==> src/rtl/uart_axi_ctrl.sv <==
// Sequences status polls, TX FIFO writes and RX FIFO reads on an AXI UART Lite via an AXI-Lite handshake FSM.
// Optional UART_AXI_FIFO_RESET_EN: after reset, write CTRL to clear the UART FIFOs before any other access.

module uart_axi_ctrl_fifo #(
  parameter int DEPTH = 16,
  parameter int W     = 8
) (
  input  logic         clk,
  input  logic         rst,
  input  logic         push,
  input  logic [W-1:0] push_data,
  input  logic         pop,
  output logic [W-1:0] head,
  output logic         full,
  output logic         empty
);
  localparam int AW = $clog2(DEPTH);
  localparam int CW = AW + 1;

  logic [W-1:0]  mem [DEPTH];
  logic [AW-1:0] wr_ptr;
  logic [AW-1:0] rd_ptr;
  logic [CW-1:0] count;
  logic          do_push;
  logic          do_pop;

  assign full    = (count == CW'(DEPTH));
  assign empty   = (count == '0);
  assign do_push = push && !full;
  assign do_pop  = pop && !empty;
  assign head    = mem[rd_ptr];

  always_ff @(posedge clk) begin
    if (rst) begin
      wr_ptr <= '0;
      rd_ptr <= '0;
      count  <= '0;
    end else begin
      if (do_push) wr_ptr <= wr_ptr + AW'(1);
      if (do_pop)  rd_ptr <= rd_ptr + AW'(1);
      case ({do_push, do_pop})
        2'b10:   count <= count + CW'(1);
        2'b01:   count <= count - CW'(1);
        default: count <= count;
      endcase
    end
  end

  always_ff @(posedge clk) begin
    if (do_push) mem[wr_ptr] <= push_data;
  end
endmodule

module uart_axi_ctrl #(
  parameter int TX_DEPTH     = 16,
  parameter int RX_DEPTH     = 16,
  parameter int RETRY_CYCLES = 64
) (
  input  logic        clk,
  input  logic        rst,
  input  logic [7:0]  tx_data,
  input  logic        tx_valid,
  output logic        tx_ready,
  output logic [7:0]  rx_data,
  output logic        rx_valid,
  input  logic        rx_ready,
  output logic        re,
  output logic        we,
  output logic [3:0]  araddr,
  output logic [3:0]  awaddr,
  output logic [31:0] wdata,
  output logic [3:0]  wstrb,
  input  logic [31:0] rdata,
  input  logic        r_success,
  input  logic        r_timeout,
  input  logic        w_success,
  input  logic        w_busy,
  output logic        err
);
  localparam int TW = $clog2(RETRY_CYCLES + 1);

  typedef enum logic [3:0] {
    IDLE,
    STAT_REQ,
    STAT_WAIT,
    TX_REQ,
    TX_WAIT,
    RX_REQ,
    RX_WAIT,
`ifdef UART_AXI_FIFO_RESET_EN
    INIT_REQ,
    INIT_WAIT,
`endif
    HALT
  } state_t;

`ifdef UART_AXI_FIFO_RESET_EN
  localparam state_t RESET_STATE = INIT_REQ;
`else
  localparam state_t RESET_STATE = IDLE;
`endif

  state_t        state, state_next;
  logic [TW-1:0] timer;
  logic          timeout;
  logic          seen_busy;
  logic          last_tx;
  logic [3:0]    araddr_q, awaddr_q, wstrb_q;
  logic [31:0]   wdata_q;
  logic          tx_pop, rx_push;
  logic [7:0]    tx_head;
  logic          tx_full, tx_empty, rx_full, rx_empty;
  logic          rx_ok, tx_ok;
  logic          unused_rdata;

  assign unused_rdata = ^rdata[31:8];

  uart_axi_ctrl_fifo #(.DEPTH(TX_DEPTH), .W(8)) u_tx_fifo (
    .clk(clk), .rst(rst), .push(tx_valid), .push_data(tx_data),
    .pop(tx_pop), .head(tx_head), .full(tx_full), .empty(tx_empty)
  );

  uart_axi_ctrl_fifo #(.DEPTH(RX_DEPTH), .W(8)) u_rx_fifo (
    .clk(clk), .rst(rst), .push(rx_push), .push_data(rdata[7:0]),
    .pop(rx_ready), .head(rx_data), .full(rx_full), .empty(rx_empty)
  );

  assign tx_ready = !tx_full;
  assign rx_valid = !rx_empty;
  assign err      = (state == HALT);
  assign timeout  = (timer == TW'(RETRY_CYCLES - 1));

  // Decision inputs evaluated on the STAT response itself
  assign rx_ok = rdata[0] && !rx_full;
  assign tx_ok = !tx_empty && !rdata[3];

  always_comb begin
    state_next = state;
    tx_pop     = 1'b0;
    rx_push    = 1'b0;
    case (state)
      IDLE:      if (!tx_empty || !rx_full) state_next = STAT_REQ;
      STAT_REQ:  state_next = STAT_WAIT;
      STAT_WAIT: begin
        if (r_success) begin
          if (rx_ok && (last_tx || !tx_ok)) state_next = RX_REQ;
          else if (tx_ok)                   state_next = TX_REQ;
          else                              state_next = IDLE;
        end else if (r_timeout) state_next = HALT;
        else if (timeout)       state_next = STAT_REQ;
      end
      TX_REQ:    state_next = TX_WAIT;
      TX_WAIT: begin
        if (w_success) begin
          tx_pop     = 1'b1;
          state_next = IDLE;
        end else if ((seen_busy && !w_busy) || timeout) state_next = STAT_REQ;
      end
      RX_REQ:    state_next = RX_WAIT;
      RX_WAIT: begin
        if (r_success) begin
          rx_push    = 1'b1;
          state_next = IDLE;
        end else if (r_timeout) state_next = HALT;
        else if (timeout)       state_next = RX_REQ;
      end
`ifdef UART_AXI_FIFO_RESET_EN
      INIT_REQ:  state_next = INIT_WAIT;
      INIT_WAIT: begin
        if (w_success)                                  state_next = IDLE;
        else if ((seen_busy && !w_busy) || timeout)     state_next = INIT_REQ;
      end
`endif
      HALT:      state_next = HALT;
      default:   state_next = RESET_STATE;
    endcase
  end

  // Strobes last exactly one cycle because every *_REQ state exits unconditionally
  always_comb begin
    re     = (state == STAT_REQ) || (state == RX_REQ);
    we     = (state == TX_REQ);
    araddr = araddr_q;
    awaddr = awaddr_q;
    wdata  = wdata_q;
    wstrb  = wstrb_q;
    case (state)
      STAT_REQ: araddr = 4'h8;
      RX_REQ:   araddr = 4'h0;
      TX_REQ: begin
        awaddr = 4'h4;
        wdata  = {24'h0, tx_head};
        wstrb  = 4'b0001;
      end
`ifdef UART_AXI_FIFO_RESET_EN
      INIT_REQ: begin
        we     = 1'b1;
        awaddr = 4'hC;
        wdata  = 32'h3;
        wstrb  = 4'b0001;
      end
`endif
      default: ;
    endcase
  end

  always_ff @(posedge clk) begin
    if (rst) begin
      state     <= RESET_STATE;
      timer     <= '0;
      seen_busy <= 1'b0;
      last_tx   <= 1'b0;
      araddr_q  <= '0;
      awaddr_q  <= '0;
      wdata_q   <= '0;
      wstrb_q   <= '0;
    end else begin
      state    <= state_next;
      araddr_q <= araddr;
      awaddr_q <= awaddr;
      wdata_q  <= wdata;
      wstrb_q  <= wstrb;
      if (state_next != state)             timer <= '0;
      else if (timer != TW'(RETRY_CYCLES)) timer <= timer + TW'(1);
      if (we)          seen_busy <= 1'b0;
      else if (w_busy) seen_busy <= 1'b1;
      if (tx_pop)       last_tx <= 1'b1;
      else if (rx_push) last_tx <= 1'b0;
    end
  end
endmodule

==> config.mk <==
export PLATFORM = asap7
export DESIGN_NAME = uart_axi_ctrl
export DESIGN_NICKNAME = d
export VERILOG_FILES = /design/src/rtl/uart_axi_ctrl.sv
export SDC_FILE = /design/constraint.sdc
export NUM_CORES = 1
export LEC_CHECK = 0
export ABC_AREA = 1
export BUFFER_PORTS_ARGS = -buffer_cell BUFx2_ASAP7_75t_R
export CAP_MARGIN = 20
export CELL_PAD_IN_SITES_DETAIL_PLACEMENT = 1
export CELL_PAD_IN_SITES_GLOBAL_PLACEMENT = 2
export CORE_MARGIN = 1.5
export CORE_UTILIZATION = 35
export CORNER = TC
export CTS_CLUSTER_SIZE = 14
export DETAILED_ROUTE_END_ITERATION = 10
export GPL_TIMING_DRIVEN = 0
export PLACE_DENSITY = 0.82
export SETUP_SLACK_MARGIN = 30.0
export SLEW_MARGIN = 20
export SYNTH_ARGS = -nofsm -noshare
export SYNTH_HDL_FRONTEND = slang
export SYNTH_SLANG_ARGS = --single-unit
==> constraint.sdc <==
# times in ps, capacitances in fF
create_clock -name clk -period 590 [get_ports clk]
set_input_delay 29.5 -clock clk [delete_from_list [all_inputs] [get_ports clk]]
set_output_delay 29.5 -clock clk [all_outputs]
set_load 1 [all_outputs]
==> Yosys cells after proc, flatten, opt, wreduce, memory -nomap -nowiden <==
Memories as Yosys holds them, arrays and structs flattened. A register that Yosys moved wholly into a read port is not among the register bits.
Cells that the tools add are included.
{ "word_totals": {"out_inout_bits": 57, "inputBits": 48, "ram_bits": 256, "reg_bits": 83, "romBits": 0, "latchBits": 0, "mem_count": 2, "word_cells": 100} }
{ "op_classes": {"n_mux": 32, "n_eq_ne": 16, "multipliers": 0, "addsub": 9, "n_reduce_logical": 27, "magnitude_cmp": 0, "shift": 0, "bitwise_logic": 0, "div": 0} }
{ "memory_table": {"columns": ["name", "words", "width", "read_ports", "rd_clocked_by_memory_dff", "write_ports", "line", "source"], "rows": [
  ["u_rx_fifo.mem", 16, 8, 1, 1, 1, "20", "logic [W-1:0] mem [DEPTH];"],
  ["u_tx_fifo.mem", 16, 8, 1, 1, 1, "20", null]
]} }
{ "ops": {"columns": ["cell", "count"], "rows": [
  ["$mux W4", 15],
  ["$mux W32", 1],
  ["$pmux W4 S8", 1],
  ["$pmux W5 S2", 2],
  ["$add A4 B1 Y4 const B", 4],
  ["$eq A4 B3 Y1 const B", 4],
  ["$add A5 B1 Y5 const B", 2],
  ["$eq A5 B5 Y1 const B", 2],
  ["$logic_not A5 Y1", 2],
  ["$mux W1", 10],
  ["$sub A5 B1 Y5 const B", 2],
  ["$eq A4 B2 Y1 const B", 2],
  ["$logic_and A1 B1 Y1", 8],
  ["$pmux W4 S2", 1],
  ["$add A7 B1 Y7 const B", 1],
  ["$eq A7 B6 Y1 const B", 1],
  ["$logic_not A1 Y1", 7],
  ["$ne A7 B7 Y1 const B", 1],
  ["$reduce_bool A2 Y1", 3],
  ["$eq A2 B1 Y1 const B", 2],
  ["$eq A2 B2 Y1 const B", 2],
  ["$eq A4 B1 Y1 const B", 1],
  ["$logic_not A4 Y1", 1],
  ["$logic_or A1 B1 Y1", 4],
  ["other kinds (4)", 5]
]} }

==> Longest topological paths before layout <==
{ "logic_depth": {"word_depth": 11, "depth_mapped": 13, "ltp_nobuf": 13} }

==> Modules after synthesis <==
A second synthesis with hierarchy kept.
{ "unflattened": {"hier_cells": 2235, "area_unflattened_um2": 269.963} }
{ "modules_own_cells": {"columns": ["mod", "cells_per_inst", "area_per_inst_um2", "seq_area_each_um2", "n_inst"], "rows": [
  ["uart_axi_ctrl_fifo at u_rx_fifo", 1014, 118.127, 42.282, 1],
  ["uart_axi_ctrl_fifo at u_tx_fifo", 956, 115.313, 42.282, 1],
  ["uart_axi_ctrl", 265, 36.523, 16.330, 1]
]} }

==> Worst setup path after synthesis <==
No wires, ideal clock.
{ "synth_path": {"path_kind": "flip-flop to flip-flop", "from": "register u_tx_fifo.count[2]", "to": "register u_tx_fifo.count[3]", "arrival_ps": 381.1, "synth_period_minus_slack_ps": 401.4, "n_path_buf": 0, "setup_slack_ps": 188.6, "setup_ps": 20.3, "path_stages_with_launch": 14, "required_time_ps": 569.7, "cell_sequence": "DFFHQNx1 > NAND2x2 > NOR2x2 > NAND2x1 > NAND2x1 > INVx1 > NAND2x1 > INVx1 > FAx1 > INVx1 > FAx1 > AO21x1 > AO21x1 > AND3x1"} }
{ "synth_between": {"elab_chain_len": 5, "elab_cells_between_ends": 12, "classes_between": "2 x add/sub; 3 x eq/ne; 1 x mux; 6 x reduce/logical"} }
{ "synth_rtl": {"columns": ["item", "line", "source"], "rows": [
  ["start, declared", "23", "logic [CW-1:0] count;"],
  ["start signal, assigned", "42", "2'b10: count <= count + CW'(1);"],
  ["start signal, assigned", "43", "2'b01: count <= count - CW'(1);"],
  ["start signal, assigned", "44", "default: count <= count;"],
  ["$eq A5 B5 Y1 / $logic_not A5 Y1 (equally long branches)", "27, 28", null],
  ["$logic_not A1 Y1, on equally long branches", "29, 30", null],
  ["$logic_and A1 B1 Y1, on equally long branches", "29, 30", null],
  ["$eq A2 B1 Y1 / $eq A2 B2 Y1 (equally long branches)", "41", "case ({do_push, do_pop})"],
  ["$pmux W5 S2 / $reduce_bool A2 Y1 (equally long branches)", null, null]
]} }
Parallel ways exist; a longest one is shown, timed or not.
A chain may end at the register's enable or synchronous reset.

==> flow_metrics.tcl <==
set metrics [dict create \
    multiInputGateArea_um2 116 \
    postSynthNetCount 1788 \
    avgRoutedWirePerCell_um 2.71 \
    first_global_vias 15200 \
    post_drt_via_cell_ratio 7.45 \
    totalNegativeSetupSlack_ps 0 \
    core_um2 651 \
    p_leak_nw 263 \
    clock-skew-final_ps 11.2 \
    yosys_register_bits 346 \
    post-place-cells 2051 \
    cp.arrival_ps 430 \
    run_status "complete, no violations" \
    route.layer.m2.wl_um 2470 \
    grt_pass1_wl_um 8690 \
    largest_net_degree_at_the_start_of_global_routing 15 \
    critical_path_buf_inv_count 4 \
    hold_path_class "in -> reg" \
    final_core_util_pct 39.5 \
    slowest_cell_on_the_critical_path "BUFx2_ASAP7_75t_R" \
    setup_viol 0 \
    dpl.hpwl_um 4160 \
    final.fill_count 3918 \
    chipHeight_um 28.7 \
    detailedRoute.firstIterationViolations 233 \
    latest_clock_arrival_within_the_worst_skew_pair_ps 100 \
    async_flop_share_pct 0 \
    timing.critical_path.slowest_cell_delay_ps 54 \
    final_hold_viols 0 \
    preCtsSetupSlack_ps 148 \
    routed_wirelength_um 5810 \
    worstPathRequired_ps 561 \
    final_layout_size_suffix_gt1_share_pct 34.2 \
    ys_dominant_reg_cell "DFFHQNx1_ASAP7_75t_R" \
    crit_type "reg -> out" \
    io_buffers 79 \
    grt_remaining_overflow 0 \
    crit_path_max_fanout 10 \
    overall_power_mw 1.86 \
    yosysSeqAreaShare_pct 43.8 \
    grt_setup_unrepaired "false" \
    post_cts.repair.setup_buffers 0 \
    cts_tree "done" \
    cts_inserted_buffers 28 \
    critical_path.most_common_cell "BUFx2_ASAP7_75t_R" \
    route.m4.wl_um 359 \
    die_area_um2 822 \
    routed-via-count 16000 \
    final_non_filler_cells 2145 \
    route.m3.wl_um 2870 \
    worst_pin_slew_ps 110 \
    dieWidth_um 28.7 \
    n_antenna_cell 0 \
    cts.repair.resized 0 \
    netlist-cell-type-count 35 \
    route.detailed.drc 0 \
    worst_setup_path_start_kind "flop" \
    floorplan.initialDensity_pct 35.4 \
    synthesis.instances 1736 \
    sequential_cell_area_um2 101 \
    irDropWorstVdd_mv 2.47 \
    synthesis.area_per_instance_um2 0.133 \
    mappedNetlistArea_um2 231 \
    cellPowerDensity_mw_per_mm2 7230 \
    antenna_left 0 \
    setup.worst_path.end_class "output port" \
    worstPathCellList "INVx1 -> BUFx2 -> BUFx2 -> AOI21x1 -> OR3x1 -> AO32x1 -> BUFx2" \
    post-route-period-util_pct 77.9 \
    cts.sinks 346 \
    syn2layout_area_growth_pct 11.4 \
    cts_hold_repair.buffers 63 \
    ys_warn_count 1 \
    slew-limit-headroom_pct 65.5 \
    cell_chosen_for_the_clock_root "BUFx8_ASAP7_75t_R" \
    io_pins 105 \
    clkTransAtPathRegs_ps 14 \
    grt_use_total_pct 8.30 \
    htree_num_levels 1 \
    std_cell_rows 94 \
    worst_path_dominant_cell_family "buffers and inverters" \
    finalWorstSetupSlack_ps 130 \
    gp_congestion 0.581 \
    drt_pass1_iterations 4 \
    fmax_ghz 2.18 \
    report.final.slew_viol_count 0 \
    timing.max_cap.violations 0 \
    finalCriticalPeriod_ps 460 \
    cts-root-to-sink-buffers 3 \
    layout.nets 1960 \
]
-- power breakdown --
| part | switching (mW) | internal [mW] |
|---|---|---|
| sequential | 0.0378 | 0.785 |
| clock | 0.252 | 0.324 |
| combinational | 0.258 | 0.201 |
-- per-stage QoR --
step	hold slack (ps)	instance area [µm²]
after global placement	57.0	243
after global routing	2.50	257
final	4.49	257
after CTS	0.581	257
after floorplan	37.7	231
after detailed placement	59.1	243
-- layout make-up --
cell class,instances,area share (%)
Clock buffer,31,3.54
Inverter,82,1.49
Sequential cell,346,39.3
Timing Repair Buffer,142,4.03
Tap cell,236,2.68
Buffer,111,3.75
Multi-Input combinational cell,1197,45.2
-- Yosys cell counts, drive strengths merged, types with 10 or more instances --
| master | instances | share of area (%) |
|---|---|---|
| INV | 82 | 1.7 |
| NOR2 | 55 | 2.1 |
| OAI21 | 20 | 1.0 |
| AO21 | 276 | 10 |
| NAND2 | 326 | 13 |
| AOI21 | 75 | 3.8 |
| DFFHQN | 346 | 44 |
| BUF | 111 | 4.2 |
| OA21 | 258 | 11 |
| AND2 | 45 | 1.7 |
| AND3 | 62 | 2.7 |
| NOR3 | 10 | 0.75 |
| OR3 | 29 | 1.1 |
-- kinds of logic (layout without fill, tap and decap cells) --
group                    after synthesis  count (layout)  share of synthesized area, %
AO/OA/AOI/OAI                        642             642                          27.4
adder cells (fa/ha/maj)                4               4                         0.354
flip-flops                           346             346                          43.8
buffers and inverters                193             366                          5.84
XOR/XNOR                               4               4                         0.278
AND/OR/NAND/NOR                      547             547                          22.4
-- state kept, by name, indices dropped and copies added (netlist names), 5 cells and up, named ones only --
| register | cells |
|---|---|
| u_rx_fifo.mem | 128 |
| u_rx_fifo.count | 5 |
| u_tx_fifo.count | 5 |
| wdata_q | 32 |
| timer | 7 |
| u_tx_fifo.mem | 128 |
-- cells in the final DEF, fill, tap and decap left out, types with 2 or more instances in the layout --
master,netlist,final
DFFHQNx1_ASAP7_75t_R,346,346
NAND2x1_ASAP7_75t_R,296,296
AO21x1_ASAP7_75t_R,276,276
OA21x2_ASAP7_75t_R,258,258
BUFx2_ASAP7_75t_R,83,225
AOI21x1_ASAP7_75t_R,75,75
INVx1_ASAP7_75t_R,73,73
AND3x1_ASAP7_75t_R,56,56
NOR2x1_ASAP7_75t_R,54,54
AND2x2_ASAP7_75t_R,45,45
NAND2x2_ASAP7_75t_R,30,30
OR3x1_ASAP7_75t_R,29,29
BUFx16f_ASAP7_75t_R,0,26
OAI21x1_ASAP7_75t_R,20,20
BUFx4f_ASAP7_75t_R,13,15
BUFx6f_ASAP7_75t_R,13,13
NOR3x1_ASAP7_75t_R,9,9
AO32x1_ASAP7_75t_R,8,8
OR2x2_ASAP7_75t_R,8,8
AND3x4_ASAP7_75t_R,6,6
NAND3x1_ASAP7_75t_R,5,5
INVx2_ASAP7_75t_R,5,5
OA211x2_ASAP7_75t_R,5,5
OR4x1_ASAP7_75t_R,4,4
FAx1_ASAP7_75t_R,4,4
XOR2x2_ASAP7_75t_R,3,3
BUFx8_ASAP7_75t_R,0,3
INVx3_ASAP7_75t_R,2,2
BUFx3_ASAP7_75t_R,2,2
-- per-layer routing --
metal  track usage, %  part of all wire [%]
M4               1.29                   6.2
M3               17.5                    49
M2               20.0                    43
M6                  0                     0
M5               1.21                   1.9
M7                  0                     0
-- tightest hold or removal path: cells and delay by family --
family                 cells  cell delay (ps)
AO/OA/AOI/OAI              1               27
buffers and inverters      3               61
-- final timing paths --
check	to	depth (start not counted)	slack, ps	start
worst min-delay path	u_tx_fifo.mem[11][6]	4	4	tx_data[6]
worst max-delay path	rx_data[3]	7	130	flop
worst min register to register	flop	1	53	u_rx_fifo.rd_ptr[3]
worst max register to register	u_tx_fifo.count[3]	13	148	u_tx_fifo.count[2]
No activity file was read; power rests on OpenSTA's default activity.
